## src/rtl/sw_result_collector_pkg.sv

```systemverilog
// sw_result_collector_pkg: shared widths, FSM states and record layout for the SmithWaterman result collector
package sw_result_collector_pkg;
  localparam int CALC_BIT = 12;
  localparam int MAX_T_NUM_BIT = 4;
  localparam int T_IDX_BIT = MAX_T_NUM_BIT + 1;
  typedef enum logic [1:0] {ST_IDLE = 2'd0, ST_RUN = 2'd1, ST_FLUSH = 2'd2, ST_DONE = 2'd3} state_t;
  localparam int REC_T_CNT_LSB = 0;
  localparam int REC_MAX_LSB = REC_T_CNT_LSB + T_IDX_BIT;
  localparam int REC_MIDX_LSB = REC_MAX_LSB + CALC_BIT;
  localparam int REC_Q_LSB = REC_MIDX_LSB + MAX_T_NUM_BIT;
  `define SW_REC_W(q_bits) (sw_result_collector_pkg::REC_Q_LSB + (q_bits))
  function automatic logic [T_IDX_BIT-1:0] sat_inc(input logic [T_IDX_BIT-1:0] v);
    return &v ? v : v + 1'b1;
  endfunction
endpackage

```

## src/rtl/sw_result_fifo.sv

```systemverilog
// sw_result_fifo: synchronous FIFO (push/pop in, empty/drop out); pop on empty ignored, push on full accepted only with a pop
module sw_result_fifo #(
  parameter int DEPTH = 4,
  parameter int W = 8
) (
  input  logic         clk,
  input  logic         rst_n,
  input  logic         push,
  input  logic         pop,
  input  logic [W-1:0] din,
  output logic [W-1:0] dout,
  output logic         empty,
  output logic         drop
);
  localparam int AW = $clog2(DEPTH);
  logic [W-1:0] mem [DEPTH];
  logic [AW-1:0] wr_ptr, rd_ptr;
  logic [AW:0] count;
  logic full, do_pop, do_push;
  assign full = count == (AW + 1)'(DEPTH);
  assign empty = count == '0;
  assign do_pop = pop & ~empty;
  assign do_push = push & (~full | do_pop);
  assign drop = push & full & ~do_pop;
  assign dout = empty ? '0 : mem[rd_ptr];
  always_ff @(posedge clk or negedge rst_n)
    if (!rst_n) begin
      wr_ptr <= '0;
      rd_ptr <= '0;
      count <= '0;
    end else begin
      wr_ptr <= do_push ? wr_ptr + 1'b1 : wr_ptr;
      rd_ptr <= do_pop ? rd_ptr + 1'b1 : rd_ptr;
      count <= count + {{AW{1'b0}}, do_push} - {{AW{1'b0}}, do_pop};
    end
  always_ff @(posedge clk)
    if (do_push) mem[wr_ptr] <= din;
endmodule

```

## src/rtl/sw_result_collector.sv

```systemverilog
// sw_result_collector: folds the SmithWaterman result stream into per-query records {q_idx, match_idx, max_result, t_count}
// buffered for a valid/ready host; reports done_o, sticky ovf_o and, with SW_RESULT_CHECK_EN, a sticky checker err_o.
module sw_result_collector
  import sw_result_collector_pkg::*;
#(
  parameter int DEPTH = 4,
  parameter int Q_IDX_BIT = 8
) (
  input  logic                              clk,
  input  logic                              rst_n,
  input  logic                              valid_i,
  input  logic [CALC_BIT-1:0]               result_i,
  input  logic                              change_q_i,
  input  logic [MAX_T_NUM_BIT-1:0]          match_idx_i,
  input  logic [CALC_BIT-1:0]               max_result_i,
  input  logic                              busy_i,
  output logic                              rd_valid_o,
  input  logic                              rd_ready_i,
  output logic [`SW_REC_W(Q_IDX_BIT)-1:0]   rd_data_o,
  output logic                              done_o,
  output logic                              ovf_o,
  output logic                              err_o
);
  localparam int REC_W = `SW_REC_W(Q_IDX_BIT);
  state_t state, state_nxt;
  logic [T_IDX_BIT-1:0] t_idx, t_cnt;
  logic [Q_IDX_BIT-1:0] q_idx;
  logic start, beat, last, empty, drop;
  assign start = (state == ST_IDLE || state == ST_DONE) && busy_i;
  assign beat = (state == ST_RUN || state == ST_FLUSH) && valid_i;
  assign last = beat && change_q_i;
  assign t_cnt = sat_inc(t_idx);
  assign rd_valid_o = ~empty;
  assign done_o = state == ST_DONE;
  always_ff @(posedge clk or negedge rst_n)
    if (!rst_n) state <= ST_IDLE;
    else state <= state_nxt;
  always_comb begin
    state_nxt = state;
    case (state)
      ST_IDLE, ST_DONE: state_nxt = busy_i ? ST_RUN : state;
      ST_RUN: state_nxt = busy_i ? ST_RUN : ST_FLUSH;
      default: state_nxt = empty ? ST_DONE : ST_FLUSH;
    endcase
  end
  always_ff @(posedge clk or negedge rst_n)
    if (!rst_n) begin
      t_idx <= '0;
      q_idx <= '0;
    end else if (start) begin
      t_idx <= '0;
      q_idx <= '0;
    end else if (last) begin
      t_idx <= '0;
      q_idx <= q_idx + 1'b1;
    end else if (beat) begin
      t_idx <= t_cnt;
    end
  always_ff @(posedge clk or negedge rst_n)
    if (!rst_n) ovf_o <= 1'b0;
    else if (drop) ovf_o <= 1'b1;
  sw_result_fifo #(.DEPTH(DEPTH), .W(REC_W)) u_fifo (
    .clk   (clk),
    .rst_n (rst_n),
    .push  (last),
    .pop   (rd_ready_i),
    .din   ({q_idx, match_idx_i, max_result_i, t_cnt}),
    .dout  (rd_data_o),
    .empty (empty),
    .drop  (drop)
  );
`ifdef SW_RESULT_CHECK_EN
  logic [CALC_BIT-1:0] ck_max, nx_max;
  logic [MAX_T_NUM_BIT-1:0] ck_idx, nx_idx;
  logic take;
  // t_idx==0 marks the first beat of a query; later beats replace only on a strictly larger result
  assign take = (t_idx == '0) || (result_i > ck_max);
  assign nx_max = take ? result_i : ck_max;
  assign nx_idx = take ? t_idx[MAX_T_NUM_BIT-1:0] : ck_idx;
  always_ff @(posedge clk or negedge rst_n)
    if (!rst_n) begin
      ck_max <= '0;
      ck_idx <= '0;
      err_o <= 1'b0;
    end else if (start) begin
      ck_max <= '0;
      ck_idx <= '0;
    end else if (last) begin
      ck_max <= '0;
      ck_idx <= '0;
      err_o <= err_o | (nx_max != max_result_i) | (nx_idx != match_idx_i);
    end else if (beat) begin
      ck_max <= nx_max;
      ck_idx <= nx_idx;
    end
`else
  logic unused_result;
  assign unused_result = ^result_i;
  assign err_o = 1'b0;
`endif
endmodule

```

## config.mk

```make
export PLATFORM = asap7
export DESIGN_NAME = sw_result_collector
export DESIGN_NICKNAME = d
export VERILOG_FILES = /design/src/rtl/sw_result_collector_pkg.sv /design/src/rtl/sw_result_fifo.sv /design/src/rtl/sw_result_collector.sv
export SDC_FILE = /design/constraint.sdc
export NUM_CORES = 1
export LEC_CHECK = 0
export BUFFER_PORTS_ARGS = -buffer_cell BUFx3_ASAP7_75t_R
export CAP_MARGIN = 10
export CORE_UTILIZATION = 25
export CORNER = BC
export CTS_BUF_LIST = BUFx4_ASAP7_75t_R BUFx8_ASAP7_75t_R BUFx16f_ASAP7_75t_R
export DETAILED_ROUTE_END_ITERATION = 10
export GPL_ROUTABILITY_DRIVEN = 0
export MAX_ROUTING_LAYER = M5
export SYNTH_ARGS = -nofsm -noshare
export SYNTH_HDL_FRONTEND = slang
export SYNTH_HIERARCHICAL = 1
export SYNTH_MINIMUM_KEEP_SIZE = 0
export SYNTH_SLANG_ARGS = --single-unit
```

## constraint.sdc

```tcl
# times in ps, capacitances in fF
create_clock -name clk -period 210 [get_ports clk]
set_clock_uncertainty 15 [all_clocks]
set_input_delay 42 -clock clk [delete_from_list [all_inputs] [get_ports clk]]
set_output_delay 42 -clock clk [all_outputs]
set_load 10 [all_outputs]
```

# Yosys cells after proc, flatten, opt, wreduce, memory -nomap -nowiden
# Memories as Yosys holds them, arrays and structs flattened.
# Index checks and enable logic that the tools add are counted.
dict set report word_totals {
  register_bits 23
  latch_bits 0
  ramBits 116
  mem_bits_ro 0
  out_inout_bits 33
  wordCells 51
  mem_count 1
}
# name depth word_bits rd rd_clocked_by_memory_dff write_ports line_no
set mem_list {}
lappend mem_list {u_fifo.mem 4 29 1 0 1 sw_result_fifo.sv:16} ;# logic [W-1:0] mem [DEPTH];
dict set report classes {
  n_addsub 6
  n_mul 0
  div 0
  order_cmp 0
  n_eq_ne 5
  shift 0
  muxes 13
  bitwise_logic 8
  reduce_logical 11
}
# cell n
set ops {}
lappend ops {{29-bit two-way mux} 1}
lappend ops {{5-bit two-way mux} 4}
lappend ops {{8-bit two-way mux} 2}
lappend ops {{8-bit by 1-bit adder with 8-bit output, second input constant} 1}
lappend ops {{5-bit by 1-bit adder with 5-bit output, second input constant} 1}
lappend ops {{5-bit AND reduction} 1}
lappend ops {{2-bit by 1-bit adder with 2-bit output, second input constant} 2}
lappend ops {{1-bit bitwise AND} 4}
lappend ops {{2-bit equality test, second input constant} 2}
lappend ops {{2-bit two-way mux} 2}
lappend ops {{2-bit one-hot mux with 2 select lines} 1}
lappend ops {{3-bit by 1-bit adder with 3-bit output} 1}
lappend ops {{3-bit equality test, second input constant} 1}
lappend ops {{1-bit logical AND} 3}
lappend ops {{3-bit zero test} 1}
lappend ops {{1-bit two-way mux} 3}
lappend ops {{1-bit inverter} 3}
lappend ops {{3-bit nonzero test} 1}
lappend ops {{3-bit by 1-bit subtractor with 3-bit output} 1}
lappend ops {{2-bit by 1-bit equality test with 1-bit output, second input constant} 1}
lappend ops {{2-bit zero test} 1}
lappend ops {{1-bit logical OR} 2}
lappend ops {{2-bit inequality test, second input constant} 1}
lappend ops {{2-bit nonzero test} 1}
lappend ops {{2 further kinds} 2}

# Logic depth before layout (Yosys ltp)
# Gate-level depths: netlist of the first run.
dict set report logic_depth {
  depth_word 7
  depth_mapped 9
  ltp_nobuf 7
}

# Cells and area by module
# Netlist of the first run, hierarchy kept.
# mod instances cells_per_inst area_per_inst_um2 seq_area_each_um2
set by_module_without_submodules {}
lappend by_module_without_submodules {sw_result_fifo 1 655 84.710 36.479}
lappend by_module_without_submodules {sw_result_collector 1 100 13.705 6.065}

# Worst setup path after synthesis of the first run
# OpenSTA, ideal clock, no wires.
dict set report synth_timing {
  path_kind {reg2reg}
  startpoint {register state[1]}
  endpoint {register u_fifo.count[2]}
  setup_time_ps 14.7
  t_arrival_ps 214.8
  required_time_ps 180.3
  slack_ps -34.4
  path_stages_with_launch 10
  period_less_slack_ps 244.4
  cell_sequence {DFFASRHQNx1 -> BUFx6f -> XOR2x1 -> AND3x1 -> BUFx3 -> XNOR2x2 -> NOR2x1 -> FAx1 -> XNOR2x2 -> XNOR2x2}
}
dict set report synth_via {
  elab_chain_len 7
  word_cells_on_any_way 8
  classes_between {add/sub (2); eq/ne (2); bitwise (1); reduce/logical (3)}
}
# item line_no
set synth_lines {}
lappend synth_lines {{from (decl)} sw_result_collector.sv:25} ;# state_t state, state_nxt;
lappend synth_lines {{from (signal assigned)} sw_result_collector.sv:37} ;# else state <= state_nxt;
lappend synth_lines {{2-bit by 1-bit equality test with 1-bit output / 2-bit equality test (equally long branches)} sw_result_collector.sv:30} ;# assign beat = (state == ST_RUN || state == ST_FLUSH) && valid_i;
lappend synth_lines {{1-bit logical OR *} sw_result_collector.sv:30}
lappend synth_lines {{1-bit logical AND *} sw_result_collector.sv:30}
lappend synth_lines {{1-bit logical AND *} sw_result_collector.sv:31} ;# assign last = beat && change_q_i;
lappend synth_lines {{named net last} sw_result_collector.sv:28} ;# logic start, beat, last, empty, drop;
lappend synth_lines {{1-bit bitwise AND *} sw_result_fifo.sv:23} ;# assign do_push = push & (~full | do_pop);
lappend synth_lines {{3-bit by 1-bit adder with 3-bit output *} sw_result_fifo.sv:34} ;# count <= count + {{AW{1'b0}}, do_push} - {{AW{1'b0}}, do_pop};
lappend synth_lines {{3-bit by 1-bit subtractor with 3-bit output *} sw_result_fifo.sv:34}
lappend synth_lines {{to (signal assigned)} sw_result_fifo.sv:34}
lappend synth_lines {{to (decl)} sw_result_fifo.sv:18} ;# logic [AW:0] count;
# The timed path passes the listed nets; every way through them passes the cells marked *.
# A chain may end at the register's enable or synchronous reset.

# Worst setup path after layout of the first run
dict set report layout_timing {
  startpoint {register u_fifo.rd_ptr[0]}
  endpoint {output rd_data_o[28]}
}
dict set report layout_via {
  elab_chain_len 2
}
# item line_no
set layout_lines {}
lappend layout_lines {{from (decl)} sw_result_fifo.sv:17} ;# logic [AW-1:0] wr_ptr, rd_ptr;
lappend layout_lines {{from (signal assigned)} sw_result_fifo.sv:33} ;# rd_ptr <= do_pop ? rd_ptr + 1'b1 : rd_ptr;
lappend layout_lines {{memory read 4 x 29 bit} n/a}
lappend layout_lines {{29-bit two-way mux} sw_result_fifo.sv:25} ;# assign dout = empty ? '0 : mem[rd_ptr];
lappend layout_lines {{to (decl)} sw_result_collector.sv:19} ;# output logic [`SW_REC_W(Q_IDX_BIT)-1:0] rd_data_o,
# No other way between the ends.

==> results of run 1 <==
## critical path, stage by stage (launching register included)
cell         delay [ps]
DFFASRHQNx1          47
BUFx6f               24
BUFx4                26
OA211x2              23
OA21x2               20
BUFx6f               17
## power by group through the flow
stage               Clock, mW  Combinational, mW  Sequential [mW]
floorplan                   0               3.07             2.06
global placement            0               3.68             2.09
detailed placement          0               3.70             2.09
CTS                      1.33               4.18             2.08
global route             1.38               4.45             2.14
finish                   1.33               4.29             2.12
## cell type report
cell class	instances	area, um^2	share of cell area
clock buffers	19	5.73	0.0430
well taps	146	4.26	0.0319
tie cells	24	1.05	0.00787
multi-input cells	472	50.4	0.378
clock inverters	13	0.904	0.00678
repair buffers	232	24.8	0.186
inverters	82	3.66	0.0274
flip-flops and latches	139	42.5	0.319
## metal layers
layer | global-route usage | up-vias | routed length (um)
M7 | - | - | 0
M4 | 0.0195 | 42 | 168
M2 | 0.146 | 4025 | 1020
M3 | 0.113 | 296 | 1090
M5 | 0.0158 | 0 | 47
M1 | - | 2889 | -
M6 | - | 0 | 0
## registers in the layout, indices dropped and copies added (netlist names)
register,flops
u_fifo/mem,116
q_idx,8
t_idx,5
u_fifo/count,3
state,2
u_fifo/rd_ptr,2
u_fifo/wr_ptr,2
ovf_o,1
## repair_timing
action                                 in CTS  in global routing
resized for setup                         153                 46
hold buffers                               75                  7
setup endpoints to repair                 152                158
setup buffers                              17                 11
cloned                                     22                  1
pin swaps                                  31                  8
endpoints found under the hold margin     105                 23
## cell families after synthesis
logic type / synth area share
xor gates and xnor gates: 0.0182
buffers and inverters: 0.0923
other: 0.00133
DFF: 0.432
adders and majority gates: 0.00207
and+or+nand+nor: 0.200
AOI/OAI and AO/OA: 0.253
## layout by cell type (no fill, tap or decap), drive strengths merged, types with 2 or more instances in the layout
cell type / count
AO21: 65
NOR2: 38
BUF: 251
AO211: 2
DFFASRHQN: 23
TIEHI: 23
XOR2: 2
AOI21: 6
OR3: 3
OR4: 2
OAI21: 4
NAND2: 126
XNOR2: 9
OA21: 93
AND3: 36
OR2: 9
INV: 95
OAI22: 3
DFFHQN: 116
OA211: 64
AND2: 4
## through the flow
stage | utilization | worst slack [ps] | std cells | TNS (ps) | power (mW)
6_report | 0.342 | -91.7 | 1127 | -5547 | 7.74
3_5_place_dp | 0.280 | -26.7 | 968 | -1882 | 5.78
4_1_cts | 0.334 | -90.5 | 1114 | -4601 | 7.59
5_1_grt | 0.342 | -101 | 1127 | -6227 | 7.97
3_3_place_gp | 0.280 | -27.2 | 968 | -1746 | 5.77
2_1_floorplan | - | -34.4 | 776 | -2228 | 5.13
## how the worst max path moves through the flow
stage	startpoint	end	slack (ps)
2_1_floorplan	state[1]	u_fifo/count[2]	-34
3_3_place_gp	state[0]	u_fifo/count[2]	-27
3_5_place_dp	state[0]	u_fifo/count[2]	-27
4_1_cts	u_fifo/rd_ptr[0]	rd_data_o[23]	-90
5_1_grt	u_fifo/rd_ptr[0]	rd_data_o[28]	-101
6_report	u_fifo/rd_ptr[0]	rd_data_o[28]	-92
==> reports/qor.yml, run 1 <==
min_path:
  hold_end: "u_fifo/mem[2][6]"
  hold_class: "primary input to flip-flop"
  min_from: "max_result_i[1]"
  min_path_cells: 5
power_and_ir_drop:
  power_density_nw_per_um2: 58000
  seqPwrFrac: 0.274
  intPower_mw: 4.75
  power_frac_clock: 0.172
  power.leakage_nw: 92.3
  pwr-share-comb: 0.554
  switching_share: 0.386
  power.switching_mw: 2.98
  peakVddDrop_uv: 17300
grt:
  grt_usage: 0.0783
  grt_max_degree: 24
  grt_pass1_wl_um: 3560
  gr-total-overflow: 0
  grt_pass1_vias: 6674
cells_and_area:
  nFillCells: 1733
  final_layout_size_suffix_gt1_frac: 0.540
  postLayoutCellArea_um2: 133
  num_antenna_cells: 0
  syn2layout_area_growth_pct: 35.5
  final_nets: 1003
floorplanning:
  core.rowCount: 73
  dieHeight_um: 21.8
  die_w_um: 21.8
  core_area_um2: 390
  start_util: 0.253
  ios: 67
  die-area_um2: 477
synth:
  synth_area_um2: 98.4
  synth_seq_cells: 139
  synth_top_cell_by_area: "DFFHQNx1"
  yosysWarnings: 33
  syn_inst: 755
  ys_seq_area_frac: 0.432
  synth_commonest_cells: "NAND2x1, DFFHQNx1, OA21x2"
  ys_top_cells_by_area: "DFFHQNx1, NAND2x1, OA21x2"
  synthMostInstantiatedCell: "NAND2x1"
  syn_area_per_cell_um2: 0.130
  synth-main-ff-cell: "DFFHQNx1"
  async_flop_share: 0.165
  synth_top_area_share: 0.344
  synth.distinct_cells: 37
timing:
  rsz0062_at_grt: "true"
  fin_crit_ps: 302
  drv_slew: 0
  period_share: 1.44
  fin_hold_ws_ps: 4.68
  worst_pin_slew_ps: 93.3
  max_freq_mhz: 3310
  finalHoldViolations: 0
  fin_ws_ps: -91.7
  slew-limit-headroom: 0.708
  finalSetupViolations: 150
critical_path:
  worst_setup_path_end_kind: "output port"
  cp_max_fo: 9
  crit-reg2reg-launch: "state[0]"
  cp-start-kind: "flip-flop"
  rrSetupSlack_ps: -35
  r2r-end: "u_fifo/mem[2][10]"
  r2r_cells: 10
  crit_arrival_ps: 245
  worstPathRequired_ps: 153
  crit_type: "flip-flop to output port"
clock_tree:
  root_buffer: "BUFx4"
  clock_latency_ps: 87
  h-tree-depth: 4
  cts.sinks: 139
  path_clk_slew_ps: 11
  cts_buffer_depth: 2
  cts_tree: "done"
  cts_buffers: 17
status:
  status: "complete, but fails checks"
  violations: "setup timing"
detailed_routing:
  vias_per_cell: 6.43
  dr.pass1.iters: 6
  drtIter0Drc: 144
  vias: 7252
  routed_wl_um: 2320
  drt.antenna.violating_nets: 0
  wl_per_cell_um: 2.06
  drc_errors: 0
place:
  hpwl_um: 1360
  place_area_um2: 109
  port_buffers: 53
job:
  max_cap_viol_count: 0
Note: power is estimated with default switching activity, not from simulation.
==> run 2: changes to the inputs <==
- REMOVE_ABC_BUFFERS: unset -> 1
==> run 2 against run 1 <==
Against the previous run:
- the flow still finishes with violations (setup timing)
- non-clock buffer count is 8 lower
- setup slack better by 4.1 ps
- fmax is 1.4% higher
- critical endpoint is now rd_data_o[22]
- design area is 2.0% higher
- flip-flop and latch count stayed put
- critical path type unchanged
- critical path depth is 1 higher
- global-route usage hardly changed
- sequential share of layout area is 0.63 points lower
- power is 2.7% higher
- die area stayed put
- via count is 0.97% lower
==> reports/qor.yml, run 2 (synthesized netlist as in run 1, its figures left out) <==
status:
  status: "complete, but fails checks"
  violations: "setup timing"
cells_and_area:
  syn2layout_area_growth_pct: 38.2
  postLayoutCellArea_um2: 136  # +2.0%
  largest_reg_flops: 116  # unchanged
  final_cell_mix: "DFFHQNx1, OA21x2, INVx1"
  final_nets: 995  # -0.80%
  layout_commonest_cell: "DFFHQNx1"
  nFillCells: 1731  # -0.12%
  top_register: "u_fifo/mem"
  reg_top3: "u_fifo/mem (116), q_idx (8), t_idx (5)"
  post-route-util: 0.349  # +0.00685
  num_antenna_cells: 0  # unchanged
  final_layout_size_suffix_gt1_frac: 0.558  # +0.0178
timing:
  drv_slew: 0  # unchanged
  rsz0062_at_grt: "true"
  slew-limit-headroom: 0.743  # +0.0343
  worst_pin_slew_ps: 82.4  # -11.0 ps
  fin_ws_ps: -87.6  # +4.09 ps
  fin_crit_ps: 298  # -4.09 ps
  fin_hold_ws_ps: 1.64  # -3.04 ps
  period_share: 1.42  # -0.0195
  max_freq_mhz: 3360  # +1.4%
  finalSetupViolations: 144  # -4.0%
  finalHoldViolations: 0  # unchanged
critical_path:
  crit_type: "flip-flop to output port"
  crit_chain: "BUFx6f > BUFx12f > NAND2x1 > OA211x2 > OA21x2 > BUFx6f"
  rrSetupSlack_ps: -21  # +14 ps
  cp-start-kind: "flip-flop"
  worstPathRequired_ps: 153  # about the same
  crit-reg2reg-launch: "state[1]"
  critPathMostFrequentCell: "BUFx6f"
  worst_setup_path_end_kind: "output port"
  crit_buf_inv: 3  # unchanged
  r2r-end: "u_fifo/mem[3][10]"
  r2r_cells: 7  # -3
  cp_top_family: "buffers and inverters"
  cp_max_fo: 15  # +6
  crit_arrival_ps: 241  # -4 ps
  cpPeakStageDelay_ps: 45  # -2 ps
  crit_slowest_cell: "DFFASRHQNx1"
clock_tree:
  cts_buffers: 17  # unchanged
  root_buffer: "BUFx4"
  cts.sinks: 139  # unchanged
  h-tree-depth: 4  # unchanged
  cts_buffer_depth: 2  # unchanged
  clock_latency_ps: 80  # -7 ps
  cts_tree: "done"
  path_clk_slew_ps: 11  # about the same
floorplanning:
  dieHeight_um: 21.8  # unchanged
  ios: 67  # unchanged
  core.rowCount: 73  # unchanged
  start_util: 0.253  # unchanged
  die_w_um: 21.8  # unchanged
  core_area_um2: 390  # unchanged
  die-area_um2: 477  # unchanged
detailed_routing:
  drt.antenna.violating_nets: 0  # unchanged
  dr.pass1.iters: 4  # -2
  routed_wl_um: 2310  # -0.34%
  drtIter0Drc: 105  # -27%
  vias: 7182  # -0.97%
  wl_per_cell_um: 2.07  # +0.37%
  wl_m3_um: 1150  # +5.3%
  wl_m2_um: 997  # -1.9%
  dr_wl_m4_um: 135  # -20%
  drc_errors: 0  # unchanged
  vias_per_cell: 6.42  # -0.26%
job:
  max_cap_viol_count: 0  # unchanged
grt:
  grt_pass1_wl_um: 3570  # +0.31%
  grt_max_degree: 32  # +33%
  grt_pass1_vias: 6567  # -1.6%
  gr-total-overflow: 0  # unchanged
  grt_usage: 0.0782  # about the same
power_and_ir_drop:
  switching_share: 0.383  # -0.00215
  pwr-share-comb: 0.562  # +0.008
  power_frac_clock: 0.167  # -0.005
  power_mw: 7.94  # +2.7%
  power_density_nw_per_um2: 58400  # +0.65%
  seqPwrFrac: 0.271  # -0.003
  power.switching_mw: 3.04  # +2.1%
  power.leakage_nw: 96.8  # +4.8%
  peakVddDrop_uv: 17500  # +0.91%
  intPower_mw: 4.90  # +3.0%
min_path:
  hold_class: "primary input to async pin"
place:
  post-place-ws_ps: -21.3  # +5.41 ps
  hpwl_um: 1280  # -6.4%
  port_buffers: 53  # unchanged
  place_area_um2: 108  # -0.62%
-- run 2: through the flow --
stage / setup TNS [ps] / std cells
after floorplan: -17796 / 716
after global placement: -1137 / 963
after detailed placement: -1425 / 963
after CTS: -3273 / 1112
after global routing: -4705 / 1119
final: -3810 / 1119
-- run 2: power groups by stage --
stage	Sequential, mW	Clock, mW	Combinational (mW)
2_1_floorplan	2.23	0	2.59
3_3_place_gp	2.08	0	3.66
3_5_place_dp	2.08	0	3.67
4_1_cts	2.09	1.35	4.33
5_1_grt	2.17	1.38	4.61
6_report	2.15	1.33	4.46
-- run 2: worst max-delay path by stage --
stage / slack [ps] / cells past startpoint / to / startpoint
final: -88 / 6 / rd_data_o[22] / u_fifo/rd_ptr[0]
after global routing: -94 / 6 / rd_data_o[22] / u_fifo/rd_ptr[0]
after CTS: -87 / 6 / rd_data_o[24] / u_fifo/rd_ptr[0]
after detailed placement: -21 / 7 / u_fifo/count[2] / state[1]
after global placement: -20 / 7 / u_fifo/count[2] / state[0]
after floorplan: -237 / 2 / rd_data_o[0] / u_fifo/rd_ptr[0]
-- run 2: timing repair --
action,CTS,global route
pin swaps,27,25
setup endpoints to repair,150,157
hold endpoints to repair,107,0
cloned,25,3
setup buffers,17,13
resized for setup,175,68
hold buffers,75,0
-- run 2: cell type report --
class	instances	area [um^2]	share of cell area
repair buffers	224	25.9	0.190
tie cells	24	1.05	0.00772
well taps	146	4.26	0.0313
flip-flops and latches	139	42.5	0.313
clock buffers	21	5.86	0.0431
multi-input cells	472	51.8	0.381
inverters	82	3.67	0.0270
clock inverters	11	0.875	0.00643
-- run 2: metal layers --
layer	vias up	part of all wire	GRT usage
M7	-	0	-
M6	0	0	-
M5	0	0.015	0.0118
M4	45	0.058	0.0191
M3	267	0.50	0.118
M2	4000	0.43	0.144
M1	2870	-	-
-- run 2: tightest hold or removal path, cell delays in order --
cell   delay (ps)
BUFx2          10
BUFx2          11
BUFx2          12
BUFx3          11
BUFx2          37
==> run 3: changes to the inputs <==
- CELL_PAD_IN_SITES_DETAIL_PLACEMENT: unset -> 1
- CELL_PAD_IN_SITES_GLOBAL_PLACEMENT: unset -> 1
- GPL_TIMING_DRIVEN: unset -> 0
- PLACE_DENSITY_LB_ADDON: unset -> 0.1
==> run 3 against run 2 <==
Against the previous run:
- sequential share of layout area is 1.4 points lower
- largest cell class unchanged
- highest routed layer unchanged
- utilization is 1.6 points higher
- the flow still finishes with violations (setup timing)
- setup slack worse by 21 ps
- via count is 7.6% higher
==> reports/qor.yml, run 3 (synthesized netlist as in run 1, its figures left out) <==
floorplanning:
  core_area_um2: 390  # unchanged
  ios: 67  # unchanged
  die_w_um: 21.8  # unchanged
  die-area_um2: 477  # unchanged
  core.rowCount: 73  # unchanged
  dieHeight_um: 21.8  # unchanged
  start_util: 0.253  # unchanged
clock_tree:
  cts_buffers: 17  # unchanged
  root_buffer: "BUFx4"
  clock_latency_ps: 80  # about the same
  cts.sinks: 139  # unchanged
  cts_tree: "done"
  h-tree-depth: 4  # unchanged
  cts_buffer_depth: 2  # unchanged
  path_clk_slew_ps: 11  # about the same
grt:
  grt_pass1_vias: 7617  # +16%
  grt_max_degree: 24  # -25%
  grt_usage: 0.101  # +0.0232
  grt_pass1_wl_um: 4470  # +25%
  gr-total-overflow: 0  # unchanged
cells_and_area:
  regArea_um2: 42.5  # unchanged
  layout_commonest_cell: "DFFHQNx1"
  top_register: "u_fifo/mem"
  largest_reg_flops: 116  # unchanged
  final_cell_mix: "DFFHQNx1, OA21x2, BUFx6f"
  nFillCells: 2180  # +26%
  num_antenna_cells: 0  # unchanged
  syn2layout_area_growth_pct: 44.5
  reg_top3: "u_fifo/mem (116), q_idx (8), t_idx (5)"
  multi_input_area_um2: 52.6  # +1.5%
  fin_cells: 1162  # +3.8%
  final_nets: 1038  # +4.3%
  final_layout_size_suffix_gt1_frac: 0.570  # +0.0118
critical_path:
  startpoint: "u_fifo/rd_ptr[0]"
  crit_slowest_cell: "DFFASRHQNx1"
  rrSetupSlack_ps: -32  # -11 ps
  cpPeakStageDelay_ps: 46  # about the same
  cp_top_family: "buffers and inverters"
  r2r-end: "u_fifo/mem[1][21]"
  cp-endpoint: "rd_data_o[13]"
  worst_setup_path_end_kind: "output port"
  cp_max_fo: 6  # -9
  crit_type: "flip-flop to output port"
  r2r_cells: 7  # unchanged
  crit_cells: 8  # +2
  worstPathRequired_ps: 153  # about the same
  critPathMostFrequentCell: "BUFx12f"
  crit_chain: "BUFx10 > BUFx12f > BUFx12f > BUFx16f > NAND2x1 > OA211x2 > OA21x2 > BUFx6f"
  crit-reg2reg-launch: "state[0]"
  cp-start-kind: "flip-flop"
  crit_buf_inv: 5  # +2
  crit_arrival_ps: 261  # +21 ps
timing:
  fin_ws_ps: -108  # -20.8 ps
  finalHoldViolations: 0  # unchanged
  drv_slew: 0  # unchanged
  fin_crit_ps: 318  # +20.8 ps
  period_share: 1.52  # +0.0992
  tns_ps: -5194  # -1384 ps
  worst_pin_slew_ps: 83.5  # +1.15 ps
  rsz0062_at_grt: "true"
  max_freq_mhz: 3140  # -6.5%
  slew-limit-headroom: 0.739  # -0.00358
  finalSetupViolations: 153  # +6.3%
detailed_routing:
  dr.pass1.iters: 4  # unchanged
  vias: 7727  # +7.6%
  drc_errors: 0  # unchanged
  drtIter0Drc: 140  # +33%
  dr_wl_m4_um: 124  # -8.1%
  wl_per_cell_um: 2.69  # +30%
  top_layer_used: "M5"
  routed_wl_um: 3120  # +35%
  wl_m3_um: 1640  # +43%
  wl_m2_um: 1310  # +31%
  vias_per_cell: 6.65  # +3.6%
  drt.antenna.violating_nets: 0  # unchanged
place:
  port_buffers: 53  # unchanged
  hpwl_um: 1350  # +6.0%
  dp_cells: 925  # -3.9%
power_and_ir_drop:
  power_density_nw_per_um2: 60000  # +2.7%
  peakVddDrop_uv: 12200  # -30%
  power.leakage_nw: 102  # +4.9%
status:
  status: "complete, but fails checks"
  violations: "setup timing"
min_path:
  hold_class: "primary input to flip-flop"
job:
  max_cap_viol_count: 0  # unchanged
[run 3: cell types whose count changed in the layout (fill, tap and decap cells not counted), moves of 4 or more]
cell     previous run  this run
BUFx2              77        83
NOR2x2             27        20
NOR2x1             11        18
BUFx6f             65        90
BUFx16f            16        20
[run 3: layout make-up]
cell class | count | share of cell area
Timing Repair Buffer | 256 | 0.211
Sequential cell | 139 | 0.299
Tie cell | 24 | 0.00738
Clock buffer | 25 | 0.0492
Multi-Input combinational cell | 480 | 0.370
Clock inverter | 7 | 0.00379
Tap cell | 146 | 0.0299
Timing Repair inverter | 3 | 0.00246
Inverter | 82 | 0.0270
[run 3: worst min-delay path, cell delays in order]
cell and delay, ps:
BUFx2 11, BUFx3 14, AND4x1 19, AND3x1 15
AO21x1 12
[run 3: per-stage QoR]
stage | util | power [mW] | hold slack, ps | area [um^2] | worst slack (ps)
floorplan | - | 4.82 | 10.1 | 93.8 | -237
global placement | 0.264 | 5.29 | 27.9 | 103 | -335
detailed placement | 0.270 | 5.75 | 29.1 | 105 | -202
CTS | 0.351 | 8.23 | 1.34 | 137 | -109
global route | 0.365 | 8.78 | 6.64 | 142 | -115
finish | 0.365 | 8.53 | 8.46 | 142 | -108
[run 3: worst min path at each step]
stage | start | endpoint | slack, ps | cells past startpoint
after floorplan | rst_n | ovf_o | 10 | 0
final | valid_i | q_idx[7] | 8 | 5
after global placement | t_idx[2] | t_idx[2] | 28 | 1
after detailed placement | t_idx[2] | t_idx[2] | 29 | 1
after global routing | rd_ready_i | u_fifo/count[0] | 7 | 6
after CTS | rst_n | ovf_o | 1 | 5
[run 3: layer usage]
metal,up-vias,track usage
M1,2977,-
M2,4483,0.178
M3,215,0.165
M4,52,0.0163
M5,0,0.0170
M6,0,-
M7,-,-
[run 3: what timing repair did]
action	4_1_cts	5_1_grt
hold buffers	82	1
hold endpoints to repair	106	1
gates resized for setup	160	94
setup endpoints to repair	162	159
setup buffers	76	20
cloned	25	8
pin swaps	33	63
[run 3: power breakdown]
part / leakage [nW] / internal, mW / switching, mW
Sequential: 20.0 / 1.74 / 0.402
Combinational: 74.2 / 2.54 / 2.37
Clock: 7.33 / 0.986 / 0.489
